--- config.mk ---
export PLATFORM = asap7
export DESIGN_NAME = gpio_ctrl
export DESIGN_NICKNAME = d
export VERILOG_FILES = /design/src/rtl/gpio_pkg.sv /design/src/rtl/gpio_sync.sv /design/src/rtl/gpio_ctrl.sv
export SDC_FILE = /design/constraint.sdc
export NUM_CORES = 1
export LEC_CHECK = 0
export BUFFER_PORTS_ARGS = -buffer_cell BUFx2_ASAP7_75t_R
export CAP_MARGIN = 25
export CORE_MARGIN = 2
export CORE_UTILIZATION = 30
export CORNER = WC
export DETAILED_ROUTE_END_ITERATION = 8
export PLACE_DENSITY = 0.61
export SLEW_MARGIN = 10
export SYNTH_ARGS = -nofsm -noshare
export SYNTH_HDL_FRONTEND = slang
export SYNTH_SLANG_ARGS = --single-unit
--- constraint.sdc ---
# times in ps, capacitances in fF
create_clock -name clk -period 587 [get_ports clk]
set_clock_uncertainty 5 [all_clocks]
set_input_delay 146.75 -clock clk [delete_from_list [all_inputs] [get_ports clk]]
set_output_delay 146.75 -clock clk [all_outputs]
set_load 2 [all_outputs]
--- src/rtl/gpio_pkg.sv ---
// Shared register-map offsets and edge-polarity encoding for the GPIO controller.
package gpio_pkg;

    typedef enum logic [2:0] {
        REG_OUT      = 3'd0,
        REG_IN       = 3'd1,
        REG_DIR      = 3'd2,
        REG_IRQ_EN   = 3'd3,
        REG_IRQ_STAT = 3'd4,
        REG_POL      = 3'd5,
        REG_OUT_SET  = 3'd6,
        REG_OUT_CLR  = 3'd7
    } gpio_reg_e;

    localparam logic POL_RISE = 1'b0;
    localparam logic POL_FALL = 1'b1;

    function automatic logic edge_hit(input logic cur, input logic prev, input logic pol);
        return (pol == POL_FALL) ? (prev & ~cur) : (cur & ~prev);
    endfunction

endpackage

--- src/rtl/gpio_sync.sv ---
// Single-bit flop-chain synchronizer for an asynchronous pin input.
module gpio_sync #(
    parameter int SYNC_STAGES = 2
) (
    input  logic clk,
    input  logic rst,
    input  logic d,
    output logic q
);

    logic [SYNC_STAGES-1:0] chain;

    always_ff @(posedge clk or negedge rst) begin
        if (!rst) begin
            chain <= '0;
        end else begin
            chain <= {chain[SYNC_STAGES-2:0], d};
        end
    end

    assign q = chain[SYNC_STAGES-1];

endmodule

--- src/rtl/gpio_ctrl.sv ---
// Memory-mapped GPIO block: output/direction registers, synchronized inputs,
// per-pin edge interrupts with sticky write-1-to-clear status.
module gpio_ctrl
    import gpio_pkg::*;
#(
    parameter int WIDTH       = 8,
    parameter int SYNC_STAGES = 2,
    parameter int ADDR_LSB    = 2
) (
    input  logic             clk,
    input  logic             rst,
    input  logic [31:0]      Address,
    input  logic [31:0]      DataIn,
    output logic [31:0]      DataOut,
    input  logic             Select,
    input  logic             WriteEn,
    input  logic [WIDTH-1:0] GPIO_In,
    output logic [WIDTH-1:0] GPIO_Out,
    output logic [WIDTH-1:0] GPIO_OE,
    output logic             irq
);

    gpio_reg_e        reg_off;
    logic             wr_en;
    logic [WIDTH-1:0] wdata;
    logic [WIDTH-1:0] out_r, dir_r, en_r, stat_r, pol_r;
    logic [WIDTH-1:0] in_p0, in_p1;
    logic [WIDTH-1:0] evt, stat_clr, rd_val;
    logic             unused_bus_bits;

    assign reg_off         = gpio_reg_e'(Address[ADDR_LSB+2:ADDR_LSB]);
    assign wr_en           = Select & WriteEn;
    assign wdata           = DataIn[WIDTH-1:0];
    assign unused_bus_bits = ^{Address, DataIn};

    // Stage p0: synchronized pin levels
    for (genvar i = 0; i < WIDTH; i++) begin : g_sync
        gpio_sync #(.SYNC_STAGES(SYNC_STAGES)) u_sync (
            .clk (clk),
            .rst (rst),
            .d   (GPIO_In[i]),
            .q   (in_p0[i])
        );
    end

    // Stage p1: previous synchronized level, compared against p0 for edges
    always_comb begin
        evt = '0;
        for (int i = 0; i < WIDTH; i++) begin
            evt[i] = edge_hit(in_p0[i], in_p1[i], pol_r[i]);
        end
    end

    assign stat_clr = (wr_en && reg_off == REG_IRQ_STAT) ? wdata : '0;

    always_ff @(posedge clk or negedge rst) begin
        if (!rst) begin
            out_r  <= '0;
            dir_r  <= '0;
            en_r   <= '0;
            stat_r <= '0;
            pol_r  <= '0;
            in_p1  <= '0;
        end else begin
            in_p1  <= in_p0;
            // a new event wins over a simultaneous clear of the same bit
            stat_r <= (stat_r & ~stat_clr) | (evt & en_r);
            if (wr_en) begin
                case (reg_off)
                    REG_OUT:     out_r <= wdata;
                    REG_DIR:     dir_r <= wdata;
                    REG_IRQ_EN:  en_r  <= wdata;
                    REG_POL:     pol_r <= wdata;
                    REG_OUT_SET: out_r <= out_r | wdata;
                    REG_OUT_CLR: out_r <= out_r & ~wdata;
                    default: ;
                endcase
            end
        end
    end

    always_comb begin
        rd_val = '0;
        if (Select) begin
            case (reg_off)
                REG_OUT:      rd_val = out_r;
                REG_IN:       rd_val = in_p0;
                REG_DIR:      rd_val = dir_r;
                REG_IRQ_EN:   rd_val = en_r;
                REG_IRQ_STAT: rd_val = stat_r;
                REG_POL:      rd_val = pol_r;
                default:      rd_val = '0;
            endcase
        end
        DataOut               = '0;
        DataOut[WIDTH-1:0]    = rd_val;
    end

    assign GPIO_Out = out_r;
    assign GPIO_OE  = dir_r;
    assign irq      = |(stat_r & en_r);

endmodule

==> results of run 1 <==
-- kinds of logic after synthesis --
kind of cell	after synthesis	synth area share, %
buffers and inverters	82	10.4
AO/OA/AOI/OAI	102	23.4
flip-flops	64	49.5
AND/OR/NAND/NOR	88	16.6
other	2	0.179
-- state kept, by name (all words and copies together), names as in the netlist --
| signal | flops |
|---|---|
| in_p1 | 8 |
| g_sync.u_sync.chain | 16 |
| en_r | 8 |
| stat_r | 8 |
| GPIO_Out | 8 |
| GPIO_OE | 8 |
| pol_r | 8 |
-- per-layer routing --
metal  GRT usage [%]  share of wire [%]  vias up  wire length [um]
M7                 0                  0        -                 0
M6                 0                  0        0                 0
M5              2.49                5.7        0                67
M4              1.82                9.4       59               111
M3              9.78                 47      221               554
M2              11.2                 38     1966               446
M1                 -                  -     1274                 -
-- synthesized netlist by cell type, types with 2 or more instances --
cell,n
INVx1,39
OAI22x1,7
NAND2x1,28
DFFASRHQNx1,64
OR4x1,6
OAI21x1,19
OR2x2,4
OA21x2,23
OR3x1,23
OA211x2,8
AO21x1,27
BUFx6f,2
AND4x1,3
AO221x1,2
BUFx2,34
BUFx3,7
AO22x2,7
NOR2x1,15
AOI21x1,5
AND2x2,5
-- final cells by class --
cell class,instances,area share [%]
clock buffer,16,3.58
inverter,39,2.92
multi-input combinational,190,32.9
sequential,64,40.8
tap,92,4.51
tie,88,6.47
timing repair buffer,68,8.83
-- cell usage in the layout (no fill, tap or decap), types with 3 or more instances in the layout --
cell         netlist  layout
OA21x2            23      23
DFFASRHQNx1       64      64
NOR2x1            15      15
TIEHIx1            1      64
OR4x1              6       6
BUFx10             0       3
OA211x2            8       8
AO22x2             7       7
INVx1             39      37
AOI21x1            5       5
OR2x2              4       4
OAI22x1            7       7
TIELOx1            1      24
OR3x1             23      23
NAND2x1           28      28
AND2x2             5       5
AND4x1             3       3
BUFx6f             2       3
BUFx4              0       9
OAI21x1           19      19
BUFx2             34      63
BUFx8              0       3
AO21x1            27      27
-- path summary, 6_finish.rpt --
| check | endpoint | start | slack, ps | cells past startpoint |
|---|---|---|---|---|
| max in group asynchronous | en_r[0] | rst | 351 | 2 |
| worst max register to register | stat_r[5] | pol_r[5] | 326 | 3 |
| worst max-delay path | DataOut[7] | Address[2] | 8 | 6 |
| worst min-delay path | g_sync[6].u_sync.chain[0] | GPIO_In[6] | 47 | 1 |
| min in group asynchronous | g_sync[6].u_sync.chain[1] | rst | 82 | 1 |
| worst min register to register | g_sync[1].u_sync.chain[1] | g_sync[1].u_sync.chain[0] | 62 | 1 |
-- power by group --
part           switching [mW]  total [mW]  leakage, nW  internal, mW
clock                  0.0347      0.0875         38.4        0.0528
sequential             0.0169       0.123          163         0.106
combinational          0.0363      0.0736          303        0.0371
-- through the flow --
step	hold slack, ps	power, mW
global route	37.7	0.295
floorplan	62.2	0.180
detailed placement	62.9	0.199
global placement	63.2	0.198
finish	47.3	0.285
CTS	43.0	0.286
-- critical path, cell delays in order --
cell	delay (ps)
BUFx2	45
INVx2	47
AND2x2	47
AO222x2	66
OA21x2	39
BUFx2	34
-- repair_timing --
item,in CTS,in global routing
endpoints found under the setup margin,5,6
pin swaps,0,0
resized for setup,2,3
setup buffers,0,2
cloned,0,0
==> impl_metrics.env, run 1 <==
export IMPL_syn_avg_cell_area_um2=0.145
export IMPL_start_kind="input pin"
export IMPL_path_max_fanout=10
export IMPL_drt_iter0_drc=60
export IMPL_track_usage_pct=5.15
export IMPL_post_route_drc_count=0
export IMPL_dpl_hpwl_um=886
export IMPL_required_ps=435
export IMPL_end_kind="primary output"
export IMPL_cp_arrival_ps=427
export IMPL_ys_warn_count=1
export IMPL_yosysTopAreaCellShare_pct=49.5
export IMPL_cts_tree="done"
export IMPL_vias=3520
export IMPL_clkLatencyLatePin_ps=91
export IMPL_setup_ws_ps=8.33
export IMPL_cellLeakagePower_nw=504
export IMPL_clk_path_buf_depth=2
export IMPL_io_pins=125
export IMPL_synth_ff_latch_count=64
export IMPL_start_util_pct=31.1
export IMPL_dr_pass1_iters=4
export IMPL_maxSlewHeadroom_pct=33.0
export IMPL_grt_pass1_vias=3175
export IMPL_via_per_inst=6.32
export IMPL_synth_area_leaders="DFFASRHQNx1, BUFx2, NAND2x1"
export IMPL_place_area_um2=57.1
export IMPL_drv_cap=0
export IMPL_hold_viol_final=0
export IMPL_crit_type="input pin to primary output"
export IMPL_clk_pin_slew_ps=31
export IMPL_nNetsFinal=536
export IMPL_dieArea_um2=282
export IMPL_ir_drop_mv=0.982
export IMPL_dieWidth_um=16.8
export IMPL_antenna_left=0
export IMPL_ys_async_sr_fraction_pct=100
export IMPL_clock_sinks=64
export IMPL_yosysTopAreaCell="DFFASRHQNx1"
export IMPL_fin_cells=557
export IMPL_cts_root_buf="BUFx4"
export IMPL_utilization_pct=37.7
export IMPL_cts_max_level=3
export IMPL_die_h_um=16.8
export IMPL_cts_buffers=9
export IMPL_synth_cell_type_count=30
export IMPL_setup_viol=0
export IMPL_powerDensity_mw_per_mm2=4790
export IMPL_fin_crit_sh_pct=98.6
export IMPL_worst_pin_slew_ps=215
export IMPL_fmax_ghz=1.73
export IMPL_gp_congestion=0.548
export IMPL_place_inst=539
export IMPL_grt_pass1_wl_um=1790
export IMPL_syn_area_um2=49.0
export IMPL_numPortBuffers=47
export IMPL_placeableCoreArea_um2=158
export IMPL_seqCellArea_um2=24.3
export IMPL_area_growth_pct=21.4
export IMPL_finalCriticalPeriod_ps=579
export IMPL_hp_class="input pin to register"
export IMPL_gr_total_overflow=0
export IMPL_cts_hold_buffers=0
export IMPL_synthFlopType="DFFASRHQNx1"
export IMPL_multiInputGateArea_um2=19.6
export IMPL_syn_inst=338
export IMPL_design_area_um2=59.5
export IMPL_diodes=0
export IMPL_drt_total_wl_um=1180
export IMPL_rsz0062_at_grt="no"
export IMPL_fin_setup_tns_ps=0
export IMPL_num_rows=46
export IMPL_fillers=821
export IMPL_status="finished clean"
export IMPL_ys_seq_area_share_pct=49.5
export IMPL_drive_gt1_share_pct=29.7
export IMPL_drv_slew=0
export IMPL_preCtsSetupSlack_ps=-13.2
export IMPL_grt_max_degree=45
export IMPL_wl_per_cell_um=2.12
(Power assumes the default switching activity.)
==> run 2: changes to the inputs <==
--- a/config.mk
+++ b/config.mk
@@ -11,7 +11,6 @@
 export CORE_UTILIZATION = 30
 export CORNER = WC
 export DETAILED_ROUTE_END_ITERATION = 8
-export PLACE_DENSITY = 0.61
 export SLEW_MARGIN = 10
 export SYNTH_ARGS = -nofsm -noshare
 export SYNTH_HDL_FRONTEND = slang
==> run 2 against run 1 <==
Sequential share of layout area increased by 0.20 points; clock power fell by 23%; final cell count is 0.18% higher; via count is essentially flat; maximum frequency grew 0.15%; hold slack improved by 2.5 ps; utilization down 0.19 points; sequential power about the same; worst setup slack improved by 0.86 ps.
==> impl_metrics.env, run 2 (synthesized netlist as in run 1, its figures left out) <==
export IMPL_status="finished clean"
export IMPL_maxSlewHeadroom_pct=50.9
export IMPL_gp_congestion=0.564
export IMPL_io_pins=125
export IMPL_grt_pass1_vias=3185
export IMPL_start_kind="input pin"
export IMPL_cp_common_cell="BUFx2"
export IMPL_antenna_left=0
export IMPL_cts_max_level=3
export IMPL_critPathSlowestCell="OA211x2"
export IMPL_cts_root_buf="BUFx4"
export IMPL_clock_sinks=64
export IMPL_worst_pin_slew_ps=157
export IMPL_gr_total_overflow=0
export IMPL_drive_gt1_share_pct=29.6
export IMPL_numPortBuffers=47
export IMPL_clk_pin_slew_ps=30
export IMPL_setup_viol=0
export IMPL_crit_type="input pin to primary output"
export IMPL_hold_viol_final=0
export IMPL_cts_tree="done"
export IMPL_required_ps=435
export IMPL_grt_pass1_wl_um=1790
export IMPL_finalCriticalPeriod_ps=578
export IMPL_drt_total_wl_um=1170
export IMPL_utilization_pct=37.5
export IMPL_powerDensity_mw_per_mm2=4480
export IMPL_placeableCoreArea_um2=158
export IMPL_grt_max_degree=34
export IMPL_m4_wirelength_um=114
export IMPL_dpl_hpwl_um=891
export IMPL_multiInputGateArea_um2=19.6
export IMPL_rsz0062_at_grt="no"
export IMPL_final_common_cell="BUFx2"
export IMPL_path_max_fanout=8
export IMPL_m3_length_um=547
export IMPL_num_rows=46
export IMPL_dieArea_um2=282
export IMPL_final_cell_mix="BUFx2, DFFASRHQNx1, TIEHIx1, INVx1, NAND2x1"
export IMPL_dieWidth_um=16.8
export IMPL_via_per_inst=6.31
export IMPL_cts_buffers=9
export IMPL_preCtsSetupSlack_ps=-5.44
export IMPL_cp_arrival_ps=426
export IMPL_fillers=797
export IMPL_ir_drop_mv=0.917
export IMPL_drv_slew=0
export IMPL_clkLatencyLatePin_ps=89
export IMPL_vias=3519
export IMPL_cellLeakagePower_nw=496
export IMPL_nNetsFinal=538
export IMPL_cp_slowest_stage_delay_ps=58
export IMPL_area_growth_pct=20.8
export IMPL_fin_crit_sh_pct=98.4
export IMPL_wl_m2_um=437
export IMPL_drt_iter0_drc=79
export IMPL_hp_class="input pin to register"
export IMPL_setup_ws_ps=9.19
export IMPL_post_route_drc_count=0
export IMPL_dr_pass1_iters=3
export IMPL_diodes=0
export IMPL_largest_register="g_sync.u_sync.chain"
export IMPL_clk_path_buf_depth=2
export IMPL_crit_path_cell_trace="BUFx2 -> INVx3 -> BUFx3 -> OR4x1 -> OA211x2 -> AOI21x1 -> BUFx2"
export IMPL_die_h_um=16.8
export IMPL_seqCellArea_um2=24.3
export IMPL_fmax_ghz=1.73
export IMPL_start_util_pct=31.1
export IMPL_drv_cap=0
export IMPL_wl_per_cell_um=2.09
export IMPL_track_usage_pct=5.13
export IMPL_end_kind="primary output"
export IMPL_largest_register_ff_count=16
run 2: cell count changes in the layout (fill, tap and decap cells not counted), sizes merged:
cell,before,now
BUF,84,85
run 2: layout make-up:
class,instances,share of cell area [%]
multi-input cells,190,33.1
flip-flops and latches,64,41.0
tie cells,88,6.50
repair buffers,70,9.34
well taps,92,4.53
clock buffers,15,2.64
inverters,39,2.93
run 2: through the flow:
stage                     setup TNS (ps)  hold WS, ps  area (um^2)  cells  power [mW]
after floorplan                        0         62.2         52.8    424       0.180
after global placement             -5.57         63.1         57.4    541       0.198
after detailed placement           -6.75         63.2         57.4    541       0.199
after CTS                              0         44.8         59.0    556       0.267
after global routing                   0         37.7         59.2    558       0.277
final                                  0         49.8         59.2    558       0.265
run 2: metal layers:
metal	global-route usage, %	part of all wire [%]
M3	9.79	47
M4	1.97	9.8
M7	0	0
M5	2.55	6.0
M2	10.9	37
M6	0	0
run 2: worst paths after layout:
path	startpoint	endpoint	slack [ps]	depth (start not counted)
min in group asynchronous	rst	g_sync[2].u_sync.chain[0]	67	1
min	GPIO_In[3]	g_sync[3].u_sync.chain[0]	50	1
max reg2reg	pol_r[5]	stat_r[5]	323	3
max in group asynchronous	rst	in_p1[0]	361	2
max	Address[4]	DataOut[6]	9	7
min reg2reg	g_sync[7].u_sync.chain[0]	g_sync[7].u_sync.chain[1]	58	1
run 2: worst max-delay path, delay by kind of cell:
family | cells | cell delay [ps]
compound gates | 2 | 79
buf+inv | 4 | 144
simple gates | 1 | 52
run 2: timing repair:
item / in CTS / in global routing
endpoints found under the hold margin: 0 / 0
endpoints found under the setup margin: 2 / 2
hold buffers: 0 / 0
resized for setup: 1 / 2
gates cloned: 0 / 0
setup buffers: 0 / 2
run 2: report_power, final:
part	switching [mW]	total (mW)	internal (mW)	leakage [nW]
Sequential	0.0169	0.123	0.106	163
Combinational	0.0364	0.0741	0.0374	309
Clock	0.0320	0.0675	0.0355	25.2
Total	0.0853	0.265	0.179	496
==> run 3: changes to the inputs <==
--- a/config.mk
+++ b/config.mk
@@ -5,12 +5,13 @@
 export SDC_FILE = /design/constraint.sdc
 export NUM_CORES = 1
 export LEC_CHECK = 0
-export BUFFER_PORTS_ARGS = -buffer_cell BUFx2_ASAP7_75t_R
 export CAP_MARGIN = 25
 export CORE_MARGIN = 2
 export CORE_UTILIZATION = 30
 export CORNER = WC
+export CTS_BUF_LIST = BUFx4_ASAP7_75t_R
 export DETAILED_ROUTE_END_ITERATION = 8
+export DONT_BUFFER_PORTS = 1
 export SLEW_MARGIN = 10
 export SYNTH_ARGS = -nofsm -noshare
 export SYNTH_HDL_FRONTEND = slang
==> run 3 against run 2 <==
Sequential power about the same; combinational power fell by 24%; clock-buffer cell count fell by 5; final cell count is 12% lower; non-clock buffer count is 67 lower; design area is 9.2% lower; sequential share of layout area increased by 4.2 points; utilization fell by 3.5 points; global-route usage is 0.10 points lower; wire length fell by 1.7%; via count decreased by 8.4%; critical path type is now register to primary output.
==> impl_metrics.env, run 3 (synthesized netlist as in run 1, its figures left out) <==
export IMPL_grt_max_degree=65
export IMPL_hp_class="input pin to async pin"
export IMPL_multiInputGateArea_um2=19.6
export IMPL_gr_usage_m4_pct=3.11
export IMPL_worst_pin_slew_ps=243
export IMPL_grt_busiest_layer="M2"
export IMPL_fillers=795
export IMPL_ir_drop_mv=1.04
export IMPL_end_kind="primary output"
export IMPL_antenna_left=0
export IMPL_gp_congestion=0.543
export IMPL_placeableCoreArea_um2=158
export IMPL_dieArea_um2=282
export IMPL_num_rows=46
export IMPL_fmax_ghz=1.83
export IMPL_start_util_pct=31.1
export IMPL_clkLatencyLatePin_ps=91
export IMPL_drt_iter0_drc=120
export IMPL_setup_ws_ps=41.5
export IMPL_area_growth_pct=9.64
export IMPL_diodes=0
export IMPL_grt_pass1_vias=2880
export IMPL_gr_total_overflow=0
export IMPL_cellLeakagePower_nw=408
export IMPL_rsz0062_at_grt="no"
export IMPL_fin_setup_tns_ps=0
export IMPL_path_max_fanout=4
export IMPL_grtUsagem2_pct=9.56
export IMPL_utilization_pct=34.1
export IMPL_drv_slew=0
export IMPL_io_pins=125
export IMPL_status="finished clean"
export IMPL_preCtsSetupSlack_ps=57.1
export IMPL_wl_per_cell_um=2.34
export IMPL_clock_sinks=64
export IMPL_largest_register="g_sync.u_sync.chain"
export IMPL_powerDensity_mw_per_mm2=4530
export IMPL_clk_path_buf_depth=2
export IMPL_dr_pass1_iters=3
export IMPL_via_per_inst=6.55
export IMPL_finalCriticalPeriod_ps=546
export IMPL_crit_type="register to primary output"
export IMPL_drv_cap=0
export IMPL_hold_viol_final=0
export IMPL_cts_resized=0
export IMPL_fin_crit_sh_pct=92.9
export IMPL_grt_pass1_wl_um=1720
export IMPL_setup_viol=0
export IMPL_cts_hold_buffers=0
export IMPL_numPortBuffers=0
export IMPL_dieWidth_um=16.8
export IMPL_drt_total_wl_um=1150
export IMPL_maxSlewHeadroom_pct=24.2
export IMPL_die_h_um=16.8
export IMPL_cp_arrival_ps=394
export IMPL_post_route_drc_count=0
export IMPL_final_cell_mix="DFFASRHQNx1, TIEHIx1, INVx1, NAND2x1, AO21x1"
export IMPL_cts_buffers=9
export IMPL_cts_setup_buffers=0
export IMPL_required_ps=435
export IMPL_dpl_hpwl_um=832
export IMPL_clk_pin_slew_ps=33
export IMPL_cts_max_level=3
export IMPL_track_usage_pct=5.03
export IMPL_start_kind="register"
export IMPL_largest_register_ff_count=16
export IMPL_seqCellArea_um2=24.3
export IMPL_drive_gt1_share_pct=17.8
export IMPL_nNetsFinal=471
export IMPL_cts_root_buf="BUFx4"
export IMPL_vias=3223
export IMPL_cts_tree="done"
export IMPL_hold_slack_ps=17.1
export IMPL_use_m3_pct=9.48
==> run 3: layout make-up <==
class                      count  share of cell area, %
tap                           92                   4.99
sequential                    64                   45.2
multi-input combinational    190                   36.4
clock inverter                 6                  0.787
clock buffer                  10                   1.90
tie                           88                   7.16
timing repair buffer           3                  0.407
inverter                      39                   3.18
==> run 3: through the flow <==
step,total power [mW],std cells,instance area (um^2)
after floorplan,0.180,424,52.8
after global placement,0.182,476,52.3
after detailed placement,0.182,476,52.3
after CTS,0.246,492,53.7
after global routing,0.254,492,53.7
final,0.243,492,53.7
==> run 3: routing by layer <==
metal,wire length [um],vias to the layer above
M2,392,1812
M1,-,1144
M6,0,0
M5,80,0
M3,532,208
M7,0,-
M4,143,59
==> run 3: final timing paths <==
path                                      startpoint                         to  slack (ps)  cells after the start
max reg2reg                                 pol_r[1]                  stat_r[1]         326                      3
min in group clk                          GPIO_In[3]  g_sync[3].u_sync.chain[0]          19                      0
min reg2reg                g_sync[7].u_sync.chain[0]  g_sync[7].u_sync.chain[1]          58                      1
max in group asynchronous                        rst                 GPIO_OE[4]         528                      0
max                                          en_r[7]                 DataOut[7]          41                      4
min                                              rst  g_sync[2].u_sync.chain[0]          17                      0
==> run 3: where the power goes <==
group / leakage [nW] / switching, mW / internal [mW]
logic: 223 / 0.0282 / 0.0282
registers: 163 / 0.0170 / 0.106
clock network: 22.5 / 0.0366 / 0.0268
==> run 3: critical path, cell delays in order, from the launching register on <==
cell and delay, ps:
DFFASRHQNx1 119, NAND2x1 21, OA211x2 56, AO222x2 61, OA21x2 44
